[config.mk]
export PLATFORM = ihp-sg13g2
export DESIGN_NAME = probe_trigger_ctrl
export DESIGN_NICKNAME = d
export VERILOG_FILES = /design/src/rtl/probe_trigger_ctrl.sv
export SDC_FILE = /design/constraint.sdc
export NUM_CORES = 1
export LEC_CHECK = 0
export ABC_CLOCK_PERIOD_IN_PS = 1900
export BUFFER_PORTS_ARGS = -buffer_cell sg13g2_buf_4
export CORE_AREA = 24 24 334 337
export CTS_BUF_LIST = sg13g2_buf_4
export CTS_CLUSTER_DIAMETER = 60
export DETAILED_ROUTE_END_ITERATION = 16
export DIE_AREA = 0 0 358 361
export HOLD_SLACK_MARGIN = 0.06
export SYNTH_ARGS = -nofsm -noshare
export SYNTH_HDL_FRONTEND = slang
export SYNTH_SLANG_ARGS = --single-unit
[constraint.sdc]
create_clock -name clk -period 1.9 [get_ports clk]
set_input_delay 0.19 -clock clk [delete_from_list [all_inputs] [get_ports clk]]
set_output_delay 0.19 -clock clk [all_outputs]
set_load 0.02 [all_outputs]
[src/rtl/probe_trigger_ctrl.sv]
// Purpose: LogicProbe trigger sequencer (masked match x N, post-match delay) plus sample prescaler.
// Latency: trigger registered one cycle after the final match (dly=0) or dly cycles after it.
// Backpressure: none; every input is sampled every cycle and outputs are plain registered strobes.
module probe_trigger_ctrl #(
  parameter int WIDTH = 128,
  parameter int DLY_W = 16
) (
  input  logic             clk,
  input  logic             reset,
  input  logic             arm,
  input  logic             disarm,
  input  logic [WIDTH-1:0] data,
  input  logic [WIDTH-1:0] match_val,
  input  logic [WIDTH-1:0] match_mask,
  input  logic [7:0]       occur,
  input  logic [DLY_W-1:0] delay,
  input  logic [7:0]       divide,
  output logic             trigger,
  output logic             sample,
  output logic [1:0]       state,
  output logic             done
);

  typedef enum logic [1:0] {
    S_IDLE  = 2'd0,
    S_ARMED = 2'd1,
    S_DELAY = 2'd2,
    S_FIRED = 2'd3
  } state_t;

  state_t           st;
  logic [WIDTH-1:0] mval;
  logic [WIDTH-1:0] mmask;
  logic [7:0]       occ;
  logic [DLY_W-1:0] dly;
  logic [7:0]       mcnt;
  logic [DLY_W-1:0] dcnt;
  logic [7:0]       p;

  logic             hit;
  logic [7:0]       occ_last;
  logic             final_hit;
  logic             wrap;

  // An occurrence count of 0 behaves like 1, so the last match index is 0 in both cases.
  assign hit       = ((data ^ mval) & mmask) == '0;
  assign occ_last  = (occ == 8'd0) ? 8'd0 : occ - 8'd1;
  assign final_hit = hit && (mcnt == occ_last);
  assign wrap      = (p >= divide);
  assign state     = st;

  // Trigger search: disarm beats arm, arm beats any in-progress match or delay.
  always_ff @(posedge clk) begin
    if (reset) begin
      st      <= S_IDLE;
      trigger <= 1'b0;
      done    <= 1'b0;
      mval    <= '0;
      mmask   <= '0;
      occ     <= '0;
      dly     <= '0;
      mcnt    <= '0;
      dcnt    <= '0;
    end else begin
      trigger <= 1'b0;
      if (disarm) begin
        st   <= S_IDLE;
        done <= 1'b0;
        mcnt <= '0;
        dcnt <= '0;
      end else if (arm) begin
        mval  <= match_val;
        mmask <= match_mask;
        occ   <= occur;
        dly   <= delay;
        mcnt  <= '0;
        dcnt  <= '0;
        done  <= 1'b0;
        st    <= S_ARMED;
      end else begin
        case (st)
          S_IDLE: begin
          end
          S_ARMED: begin
            if (hit) begin
              if (final_hit) begin
                mcnt <= '0;
                if (dly == '0) begin
                  trigger <= 1'b1;
                  done    <= 1'b1;
                  st      <= S_FIRED;
                end else begin
                  dcnt <= dly;
                  st   <= S_DELAY;
                end
              end else begin
                mcnt <= mcnt + 8'd1;
              end
            end
          end
          S_DELAY: begin
            // Loaded with dly on the final match; firing at 1 lands the pulse exactly dly edges later.
            if (dcnt == DLY_W'(1)) begin
              trigger <= 1'b1;
              done    <= 1'b1;
              dcnt    <= '0;
              st      <= S_FIRED;
            end else begin
              dcnt <= dcnt - DLY_W'(1);
            end
          end
          S_FIRED: begin
          end
          default: st <= S_IDLE;
        endcase
      end
    end
  end

  // Free-running decimating prescaler; divide is used live so lowering it below p wraps at once.
  always_ff @(posedge clk) begin
    if (reset) begin
      p      <= 8'd0;
      sample <= 1'b0;
    end else begin
      sample <= wrap;
      p      <= wrap ? 8'd0 : p + 8'd1;
    end
  end

endmodule

**Word-level counts from Yosys, hierarchy flattened**

Index checks and enable logic that the tools add are counted.

- $add $sub $neg: 4
- Magnitude comparators: 1
- Equality and inequality tests: 12
- Multiplexer cells: 23
- Bitwise operators: 3
- Reductions and logical operators: 15

Operators with widths:

| operator | number |
|---|---|
| $and A128 B128 Y128 | 1 |
| $logic_not A128 Y1 | 1 |
| $xor A128 B128 Y128 | 1 |
| $mux W16 | 4 |
| $pmux W16 S2 | 1 |
| $add A8 B1 Y8 const B | 2 |
| $eq A16 B1 Y1 const B | 1 |
| $logic_not A16 Y1 | 1 |
| $mux W8 | 2 |
| $sub A16 B1 Y16 const B | 1 |
| $reduce_and A4 Y1 | 3 |
| $mux W1 | 10 |
| $ne A2 B2 Y1 const B | 5 |
| $ne A3 B3 Y1 const B | 3 |
| $eq A8 B8 Y1 | 1 |
| $ge A8 B8 Y1 | 1 |
| $logic_not A8 Y1 | 1 |
| $sub A8 B1 Y8 const B | 1 |
| $mux W2 | 3 |
| $reduce_and A5 Y1 | 1 |
| $pmux W1 S2 | 2 |
| $pmux W2 S2 | 1 |
| $reduce_and A2 Y1 | 2 |
| $reduce_or A2 Y1 | 2 |
| other kinds (7) | 7 |

- Register bits after elaboration: 317
- Input bits: 420
- Output and inout bits: 5
- Word-level logic and storage cells: 70

**Depth between registers and ports, before layout**

Gate-level depths: netlist of run 1.

- Depth after elaboration: 8
- Mapped depth: 12
- Gate-level depth less buffers: 8

**Worst setup path before layout of run 1**

No wires, ideal clock.

- Path type: reg-to-reg
- Start point: register occ[0]
- End point: register dcnt[13]
- Setup time: 0.134 ns
- Arrival time: 1.518 ns
- Data required time: 1.766 ns
- Path slack: 0.247 ns
- Stages on the path, launching flop included: 13
- Buffers on the path: 4
- Period minus slack after synthesis: 1.653 ns
- Path through: dfrbpq_1 -> buf_8 -> or4_1 -> buf_2 -> nor2_1 -> a221oi_1 -> nand3b_1 -> nor4_2 -> nand4_1 -> buf_4 -> buf_16 -> and2_1 -> nor4_2

- Longest elaborated chain between the ends: 6
- Elaborated cells between the ends (all ways): 7
- Classes of those cells: add/sub: 1; eq/ne: 2; mux: 1; reduce/logical: 3

Ends and longest elaborated chain:

| item | line | source |
|---|---|---|
| start: declaration | 34 | `logic [7:0] occ;` |
| start signal: assignment | 74 | `occ <= occur;` |
| $sub A8 B1 Y8 or $logic_not A8 Y1 (tied branches) | 47 | `assign occ_last = (occ == 8'd0) ? 8'd0 : occ - 8'd1;` |
| $mux W8 (*) | 47 |  |
| $eq A8 B8 Y1 (*) | 48 | `assign final_hit = hit && (mcnt == occ_last);` |
| $logic_and A1 B1 Y1 (*) | 48 |  |
| $ne A2 B2 Y1 (no source line) (*) | - |  |
| $reduce_and A4 Y1 (no source line) (*) | - |  |
| end signal: assignment | 93 | `dcnt <= dly;` |
| end signal: assignment | 109 | `dcnt <= dcnt - DLY_W'(1);` |
| end: declaration | 37 | `logic [DLY_W-1:0] dcnt;` |

Mark *: on every way between the ends. The rest lies on a longest branch, timed or not.
A chain may end at the register's enable or synchronous reset.

**Final worst setup path of run 1**

- Start point: register mval[2]
- End point: register mcnt[7]

- Longest elaborated chain between the ends: 5
- Elaborated cells between the ends (all ways): 6
- Classes of those cells: mux: 1; bitwise: 2; reduce/logical: 3

Ends and longest elaborated chain:

| item | line | source |
|---|---|---|
| start: declaration | 32 | `logic [WIDTH-1:0] mval;` |
| start signal: assignment | 72 | `mval <= match_val;` |
| $xor A128 B128 Y128 (*) | 46 | `assign hit = ((data ^ mval) & mmask) == '0;` |
| $and A128 B128 Y128 (*) | 46 |  |
| $logic_not A128 Y1 (*) | 46 |  |
| $logic_and A1 B1 Y1 | 48 |  |
| $mux W8 | 86 | `if (final_hit) begin` |
| end signal: assignment | 97 | `mcnt <= mcnt + 8'd1;` |
| end: declaration | 36 | `logic [7:0] mcnt;` |

Marked as above.

==> reports/qor.txt, run 1 <==
Critical Path Start Type: flop
# rows: 82
Vias post-DR: 15.7k
Post-synthesis cell area: 28500 um^2
Tap cell count: 0
Part of the cycle the worst path needs: 1.10
H-tree depth: 3
Max_cap viols: 0
Die Wd: 358 um
Top cell type's share of synthesized area: 0.544
Clock network power share: 0.222
Post-synth top flop: dfrbpq_1
Pins over their fanout limit: 0
Input/output buffers: 424
Max VDD drop: 17.9 mV
CP Data Required Time: 2240 ps
Gr ovfl total: 0
Final WS setup: -195 ps
Outcome: finished with violations
Critical Path AT: 2440 ps
GPL Wtd Cong: 0.638
DP Area: 37600 um^2
Combinational Power Share: 0.128
HPWL after DPL: 74600 um
Slew Limit Fails: 0
Reg power frac: 0.650
Finish-stage setup viols: 28
Area leader, netlist: dfrbpq_1
Pint: 0.0117 W
Simple-Gate Fraction of Synth Area: 0.200
Worst-Skew Late Latency: 470 ps
Ys Warns: 1
Failing checks: setup timing
Finished Core Util: 0.455
Pre-CTS setup slack: -359 ps
TritonCTS Buffers: 60
Vias in the first global route: 17.1k
Synth top cells by count: 585 x nand2_1, 317 x dfrbpq_1, 302 x a21oi_1
Setup TNS: -4310 ps
Clk buf depth: 3
Syn Inst Count: 1758
Core area: 96000 um^2
Net Sw Power: 0.00275 W
Total Power: 0.0145 W
ANT cells: 0
I/O pins: 425
Root buf cell: buf_4
Synth unique cells: 33
Die Height: 361 um
Antenna viol nets, final: 0
Post-synthesis sequential area ratio: 0.544
All-Layer GR Usage: 0.0942
Antenna violations before repair: 0
Clk slew on worst S/H paths: 50 ps
Measured slew at the worst slew-check pin: 388 ps
Die area: 129000 um^2
Multiplexer share of the synthesized area: 0.00954
Clock skew: 32.1 ps
Synth area leaders: dfrbpq_1 54%, nand2_1 15%, a21oi_1 9.6%
Compound-gate portion of the synthesized area: 0.134
Setup CP Type: flop to flop
Max Clock Freq: 0.477 GHz
Layout area overhead: 53.1%
DRC viols: 0
Drt via density: 5.30
First-pass GRT wire length: 135000 um
Final min period: 2090 ps
CTS tree: done
Avg Cell Area, Syn: 16.2 um^2
Final-report hold violation count: 0
Crit end category: flop
Most frequent cell after synthesis: nand2_1
Layout cell share with drive strength beyond 1: 0.190
Largest net degree at the start of global routing: 9
Iteration count of the initial detailed-routing pass: 5
CP Max Fanout: 6
Final WL: 94700 um
Synthesized flop and latch total: 317
CTS sink count: 317
Fin nets: 3341
Initial Utilization: 0.297
Rel. slew slack: 0.845
Fin area: 43700 um^2
RSZ-0062 raised after global routing: true
Pwr dens: 332 nW/um^2
Starting DRT DRC Count: 724
Largest family of logic cells by synthesized area: simple AND/OR/NAND/NOR gates
Xor and xnor area share after synthesis: 0.0723
Hold WC Path Type: input pin to flop
Routed len/inst: 32.1 um
Switching Share: 0.190
Lkg Pwr: 3590 nW
## power by group through the flow
stage	registers (W)	logic, W	clock network [W]
6_report	0.00941	0.00186	0.00321
5_1_grt	0.00941	0.00201	0.00354
4_1_cts	0.00941	0.00181	0.00325
3_5_place_dp	0.00955	0.00141	0
3_3_place_gp	0.00954	0.00140	0
2_1_floorplan	0.00951	0.000597	0
## state kept, by name, indices dropped and copies added (netlist names)
signal   cells
mmask      128
mval       128
dcnt        16
dly         16
mcnt         8
occ          8
p            8
state        2
done         1
sample       1
trigger      1
## placed cells by master (no fill, tap or decap), types with 4 or more instances in the layout
cell and count:
a21oi_1 297, a21oi_2 10, a221oi_1 6, a22oi_1 68
and2_1 11, buf_1 161, buf_2 16, buf_4 494
buf_8 10, dfrbpq_1 317, dlygate4sd3_1 289, inv_1 36
inv_2 5, inv_4 16, mux2_1 15, nand2_1 584
nand2b_1 12, nand3_1 16, nand3b_1 4, nand4_1 26
nor2_1 31, nor2b_1 6, nor3_1 5, nor4_1 10
nor4_2 4, o21ai_1 17, or2_1 10, or3_1 7
tiehi 317, xnor2_1 6, xor2_1 136
## worst paths after layout
check | start | endpoint | slack (ps) | cells past startpoint
setup / recovery | mval[2]$_SDFFE_PP0P_ | mcnt[7]$_SDFFE_PP0P_ | -190 | 13
setup reg to reg | mval[2]$_SDFFE_PP0P_ | mcnt[7]$_SDFFE_PP0P_ | -190 | 13
hold reg to reg | mmask[91]$_SDFFE_PP0P_ | mmask[91]$_SDFFE_PP0P_ | 300 | 2
hold / removal | match_val[115] | mval[115]$_SDFFE_PP0P_ | 280 | 4
## worst max-delay path, cell delays in order (launching register included)
cell and delay, ps:
dfrbpq_1 200, xor2_1 110, a22oi_1 290, nand4_1 310
nor4_1 170, buf_2 120, and4_2 200, buf_2 110
buf_8 80, buf_8 70, nand3_1 100, buf_2 140
nand3_1 50, o21ai_1 60
## timing repair
action                                  in CTS  in global routing
hold endpoints to repair                   286                  0
endpoints found under the setup margin      28                 28
gates resized for setup                      6                 13
hold buffers                               289                  0
pin swaps                                   22                 11
setup buffers                                2                  1
## metal layers
| layer | vias up | GRT usage | wire length, um |
|---|---|---|---|
| Metal2 | 7194 | 0.187 | 40300 |
| Metal4 | 8 | 0.000226 | 1560 |
| Metal3 | 308 | 0.188 | 52800 |
| Metal5 | - | 0 | 77 |
| Metal1 | 8151 | - | - |
## cell type report
class	instances	area (um^2)
Clock buffer	65	943
Clock inverter	31	290
Fill cell	5567	52300
Inverter	28	152
Multi-Input combinational cell	1291	11900
Sequential cell	317	15500
Tie cell	317	2300
Timing Repair Buffer	906	12500
## per-stage QoR
stage | hold WS, ps | instances
after floorplan | 278 | 2074
after global placement | 286 | 2568
after detailed placement | 289 | 2568
after CTS | 220 | 2954
after global routing | 198 | 2955
final | 276 | 2955
## kinds of logic (layout without fill, tap and decap cells)
| logic type | Yosys count | count (layout) |
|---|---|---|
| and+or+nand+nor | 734 | 734 |
| xor gates and xnor gates | 142 | 142 |
| muxes | 15 | 15 |
| buffers and inverters | 149 | 1030 |
| AOI/OAI and AO/OA | 400 | 400 |
| other | 1 | 317 |
| DFF | 317 | 317 |
(Power assumes the default switching activity.)
==> run 2: changes to the inputs <==
--- a/config.mk
+++ b/config.mk
@@ -13,6 +13,7 @@
 export DETAILED_ROUTE_END_ITERATION = 16
 export DIE_AREA = 0 0 358 361
 export HOLD_SLACK_MARGIN = 0.06
+export PLACE_DENSITY = 0.52
 export SYNTH_ARGS = -nofsm -noshare
 export SYNTH_HDL_FRONTEND = slang
 export SYNTH_SLANG_ARGS = --single-unit
==> run 2 against run 1 <==
Net effect:
- the flow still finishes with violations (setup timing)
- sequential power hardly changed
- clock-buffer cell count stayed put
- clock skew is 8.1 ps higher
- flip-flop and latch count stayed put
- sequential share of layout area is 0.12 points lower
- die area stayed put
- critical path depth is 1 lower
- wire length is 1.9% lower
- critical endpoint is now dcnt[5]$_SDFFE_PP0P_
- largest cell class unchanged
- largest power group unchanged
==> reports/qor.txt, run 2 (synthesis results as in run 1) <==
Outcome: finished with violations
Failing checks: setup timing
Hold Path Cell Cnt: 4
Iteration count of the initial detailed-routing pass: 4
H-tree depth: 3
Initial Utilization: 0.297
RSZ-0062 raised after global routing: true
DP Area: 37600 um^2
Setup TNS: -4280 ps
Final WL: 92900 um
R2R Setup Slk: -220 ps
Max_cap viols: 0
Rel. slew slack: 0.832
Critical Path AT: 2430 ps
Worst Hold Launch: match_val[60]
Final WS setup: -216 ps
Core area: 96000 um^2
Starting DRT DRC Count: 478
Final-report hold violation count: 0
Die area: 129000 um^2
Layout cell share with drive strength beyond 1: 0.200
# rows: 82
Reg2Reg Capture Point: dcnt[5]$_SDFFE_PP0P_
Fin area: 43800 um^2
Tap cell count: 0
Clock skew: 40.2 ps
All-Layer GR Usage: 0.0929
CP Data Required Time: 2220 ps
Metal4 routed WL: 693 um
Fin nets: 3343
WHS Endpoint: mval[60]$_SDFFE_PP0P_
Final min period: 2120 ps
Routed len/inst: 31.4 um
GPL Wtd Cong: 0.626
CTS sink count: 317
Input/output buffers: 424
Antenna viol nets, final: 0
CTS tree: done
Lkg Pwr: 3560 nW
Gr ovfl total: 0
Vias in the first global route: 17.0k
Layout area overhead: 53.7%
HPWL after DPL: 76700 um
Max Clock Freq: 0.473 GHz
Finish-stage setup viols: 28
WL Metal3: 52300 um
Pins over their fanout limit: 0
Critical Path Start Type: flop
Worst-Skew Late Latency: 480 ps
Pwr dens: 332 nW/um^2
Vias post-DR: 15.1k
ANT cells: 0
Filler Cells Inserted: 5698
Slew Limit Fails: 0
Register area: 15500 um^2
Clk buf depth: 3
First-pass GRT wire length: 133000 um
Clk slew on worst S/H paths: 60 ps
Die Wd: 358 um
Root buf cell: buf_4
Measured slew at the worst slew-check pin: 420 ps
Commonest non-fill, non-tap cell in the layout: nand2_1
Setup CP Type: flop to flop
Area of the multi-input gates: 11900 um^2
DRC viols: 0
Antenna violations before repair: 1
Part of the cycle the worst path needs: 1.11
Max VDD drop: 27.5 mV
Metal2 wire length: 39900 um
Die Height: 361 um
Crit end category: flop
Drt via density: 5.11
CP Max Fanout: 8
Largest net degree at the start of global routing: 9
Most frequent cells in the layout: 582 x nand2_1, 493 x buf_4, 317 x tiehi, 312 x dfrbpq_1, 295 x a21oi_1
TritonCTS Buffers: 62
R2r startpoint: mval[61]$_SDFFE_PP0P_
Hold WC Path Type: input pin to flop
FF-to-FF path depth: 12
Biggest registers after layout: mmask: 128 flops, mval: 128 flops
I/O pins: 425
-- run 2: changes by cell type in the layout (fill, tap and decap cells not counted), moves of 5 or more --
| cell | previous run | this run |
|---|---|---|
| buf_1 | 161 | 142 |
| buf_2 | 16 | 32 |
| dfrbpq_2 | 0 | 5 |
| dfrbpq_1 | 317 | 312 |
-- run 2: layout make-up --
type / count / share of cell area
Sequential cell: 317 / 0.354
Timing Repair Buffer: 906 / 0.288
Multi-Input combinational cell: 1291 / 0.273
Tie cell: 317 / 0.0525
Clock buffer: 65 / 0.0215
Clock inverter: 34 / 0.00733
Inverter: 28 / 0.00348
-- run 2: what timing repair did --
| item | CTS | global route |
|---|---|---|
| hold buffers | 290 | 1 |
| gates resized for setup | 6 | 24 |
| setup buffers | 2 | 2 |
| endpoints found under the setup margin | 28 | 28 |
| cloned | 0 | 0 |
| hold endpoints to repair | 283 | 5 |
| pin swaps | 10 | 26 |
-- run 2: layer usage --
metal	vias up	global-route usage	part of all wire
Metal1	8172	-	-
Metal2	6788	0.180	0.43
Metal3	149	0.189	0.56
Metal4	4	0	0.0075
Metal5	-	0	0.00023
-- run 2: worst max path at each step --
stage	startpoint	to	slack [ps]	cells past startpoint
after floorplan	occ[0]$_SDFFE_PP0P_	dcnt[13]$_SDFFE_PP0P_	250	12
after global placement	data[111]	dcnt[10]$_SDFFE_PP0P_	-260	12
after detailed placement	data[80]	mcnt[3]$_SDFFE_PP0P_	-260	11
after CTS	mval[111]$_SDFFE_PP0P_	dcnt[5]$_SDFFE_PP0P_	-190	11
after global routing	mval[43]$_SDFFE_PP0P_	dcnt[15]$_SDFFE_PP0P_	-320	11
final	mval[61]$_SDFFE_PP0P_	dcnt[5]$_SDFFE_PP0P_	-220	12
-- run 2: where the power goes --
group	internal, W	switching [W]	total [W]
Sequential	0.00930	0.000110	0.00941
Clock	0.00140	0.00187	0.00327
Combinational	0.00106	0.000803	0.00186
-- run 2: worst max-delay path, stage by stage, from the launching register on --
cell      delay (ps)
dfrbpq_2         200
xor2_1           120
buf_4            120
a22oi_1           90
buf_2             90
nand4_1          370
nor4_2           210
and4_2           250
nand4_1          140
buf_4            130
buf_16            90
mux2_1           130
a21oi_2           60
-- run 2: metrics by stage --
stage          utilization  instances  worst slack, ps  hold slack, ps  total power, W
2_1_floorplan            -       2074              247             278          0.0101
3_3_place_gp         0.392       2564             -257             287          0.0110
3_5_place_dp         0.392       2564             -262             291          0.0110
4_1_cts              0.455       2955             -189            61.9          0.0146
5_1_grt              0.457       2958             -321             197          0.0151
6_report             0.457       2958             -216             269          0.0145
==> run 3: changes to the inputs <==
--- a/config.mk
+++ b/config.mk
@@ -5,15 +5,14 @@
 export SDC_FILE = /design/constraint.sdc
 export NUM_CORES = 1
 export LEC_CHECK = 0
-export ABC_CLOCK_PERIOD_IN_PS = 1900
 export BUFFER_PORTS_ARGS = -buffer_cell sg13g2_buf_4
 export CORE_AREA = 24 24 334 337
-export CTS_BUF_LIST = sg13g2_buf_4
 export CTS_CLUSTER_DIAMETER = 60
 export DETAILED_ROUTE_END_ITERATION = 16
 export DIE_AREA = 0 0 358 361
 export HOLD_SLACK_MARGIN = 0.06
 export PLACE_DENSITY = 0.52
+export SKIP_CTS_REPAIR_TIMING = 1
 export SYNTH_ARGS = -nofsm -noshare
 export SYNTH_HDL_FRONTEND = slang
 export SYNTH_SLANG_ARGS = --single-unit
==> run 3 against run 2 <==
Net effect:
- the flow still finishes with violations (setup timing)
- clock-buffer cell count rose by 15
- design area rose by 0.64%
- register-to-register slack improved by 60 ps
==> reports/qor.txt, run 3 (synthesis results as in run 1) <==
Fin area: 44100 um^2
Vias in the first global route: 15.7k
CP Max Fanout: 8
HPWL after DPL: 76700 um
Layout area overhead: 54.7%
Iteration count of the initial detailed-routing pass: 5
GPL Wtd Cong: 0.626
WP buf/inv: 3
Pint: 0.0161 W
Switching Share: 0.174
TritonCTS Buffers: 62
Critical Path AT: 2220 ps
Measured slew at the worst slew-check pin: 412 ps
Lkg Pwr: 3570 nW
Layout cell share with drive strength beyond 1: 0.208
Worst path slowest cell: a22oi_1
Input/output buffers: 424
Filler Cells Inserted: 5685
Setup CP Type: flop to flop
Die Wd: 358 um
Clk buf depth: 3
DP Area: 37600 um^2
Setup TNS: -2900 ps
WL Metal3: 51900 um
# rows: 82
Max VDD drop: 51.9 mV
Combinational Power Share: 0.087
Failing checks: setup timing
Reg power frac: 0.486
Vias post-DR: 14.5k
CP Data Required Time: 2060 ps
Slew Limit Fails: 0
Metal2 wire length: 38100 um
Biggest registers after layout: mmask: 128 flops, mval: 128 flops
Most frequent cells in the layout: 582 x nand2_1, 427 x buf_4, 317 x tiehi, 314 x dfrbpq_1, 297 x a21oi_1
ANT cells: 0
Drt via density: 5.12
Fin nets: 3218
Initial Utilization: 0.297
CTS tree: done
Routed len/inst: 31.9 um
Antenna violations before repair: 0
Metal4 routed WL: 491 um
Core area: 96000 um^2
DRC viols: 0
RSZ-0062 raised after global routing: true
Tap cell count: 0
Final-report hold violation count: 0
Pwr dens: 442 nW/um^2
Largest net degree at the start of global routing: 9
Die Height: 361 um
Rel. slew slack: 0.836
Gr ovfl total: 0
Net Sw Power: 0.00338 W
I/O pins: 425
Crit end category: flop
Part of the cycle the worst path needs: 1.08
Max Clock Freq: 0.485 GHz
Antenna viol nets, final: 0
Max_cap viols: 0
CP max stage delay: 280 ps
Clk slew on worst S/H paths: 30 ps
Outcome: finished with violations
Pins over their fanout limit: 0
Final WS setup: -161 ps
Clock skew: 6.76 ps
Root buf cell: buf_16
Most frequent CP cell: nand4_1
H-tree depth: 3
First-pass GRT wire length: 125000 um
CTS sink count: 317
Final min period: 2060 ps
Finish-stage setup viols: 27
Die area: 129000 um^2
Finished Core Util: 0.460
Final WL: 90500 um
Worst path cell trace: xor2_1, a22oi_1, nand4_1, nor4_1, buf_2, and4_2, nand4_1, buf_4, buf_16, mux2_1, a21oi_2
Critical Path Start Type: flop
Top delay family on crit path: simple AND/OR/NAND/NOR gates
Worst-Skew Late Latency: 290 ps
Clock network power share: 0.427
Starting DRT DRC Count: 475
All-Layer GR Usage: 0.0885
Commonest non-fill, non-tap cell in the layout: nand2_1
Hold WC Path Type: input pin to flop
## run 3: changes by cell type in the layout (fill, tap and decap cells not counted), sizes merged
cell and delta:
inv -15, dlygate4sd3 -123, buf +13
## run 3: power by group through the flow
stage | Clock [W] | Sequential [W] | Combinational (W)
global route | 0.00868 | 0.00949 | 0.00185
CTS | 0.00841 | 0.00948 | 0.00145
detailed placement | 0 | 0.00955 | 0.00144
global placement | 0 | 0.00954 | 0.00143
floorplan | 0 | 0.00951 | 0.000597
finish | 0.00833 | 0.00948 | 0.00169
## run 3: layer usage
layer / GRT usage / vias up / share of wire
Metal5: 0 / - / 0
Metal2: 0.165 / 6498 / 0.42
Metal4: 0 / 0 / 0.0054
Metal1: - / 7921 / -
Metal3: 0.186 / 93 / 0.57
## run 3: worst paths after layout
path                                               end                    from  slack (ps)  depth (start not counted)
worst max-delay path              dcnt[5]$_SDFFE_PP0P_   mval[29]$_SDFFE_PP0P_        -160                         11
worst min-delay path             mval[65]$_SDFFE_PP0P_           match_val[65]          90                          3
worst min register to register  mmask[42]$_SDFFE_PP0P_  mmask[42]$_SDFFE_PP0P_         300                          2
worst max register to register    dcnt[5]$_SDFFE_PP0P_   mval[29]$_SDFFE_PP0P_        -160                         11
## run 3: layout make-up
class                      count  area, um^2  share of cell area
sequential                   317       15500               0.352
multi-input combinational   1291       11900               0.270
timing repair buffer         781       10600               0.241
clock buffer                  80        3430              0.0778
tie                          317        2300              0.0521
inverter                      28         152             0.00345
clock inverter                19         143             0.00325
## run 3: worst min-delay path, cell delays in order
cell and delay, ps:
buf_4 60, nand2_1 40, a21oi_1 50
## run 3: metrics by stage
step,hold slack [ps],instances,power (W),setup WS (ps)
after floorplan,278,2074,0.0101,247
after global placement,287,2564,0.0110,-257
after detailed placement,291,2564,0.0110,-262
after CTS,15.0,2663,0.0193,-223
after global routing,60.0,2833,0.0200,-310
final,87.9,2833,0.0195,-161
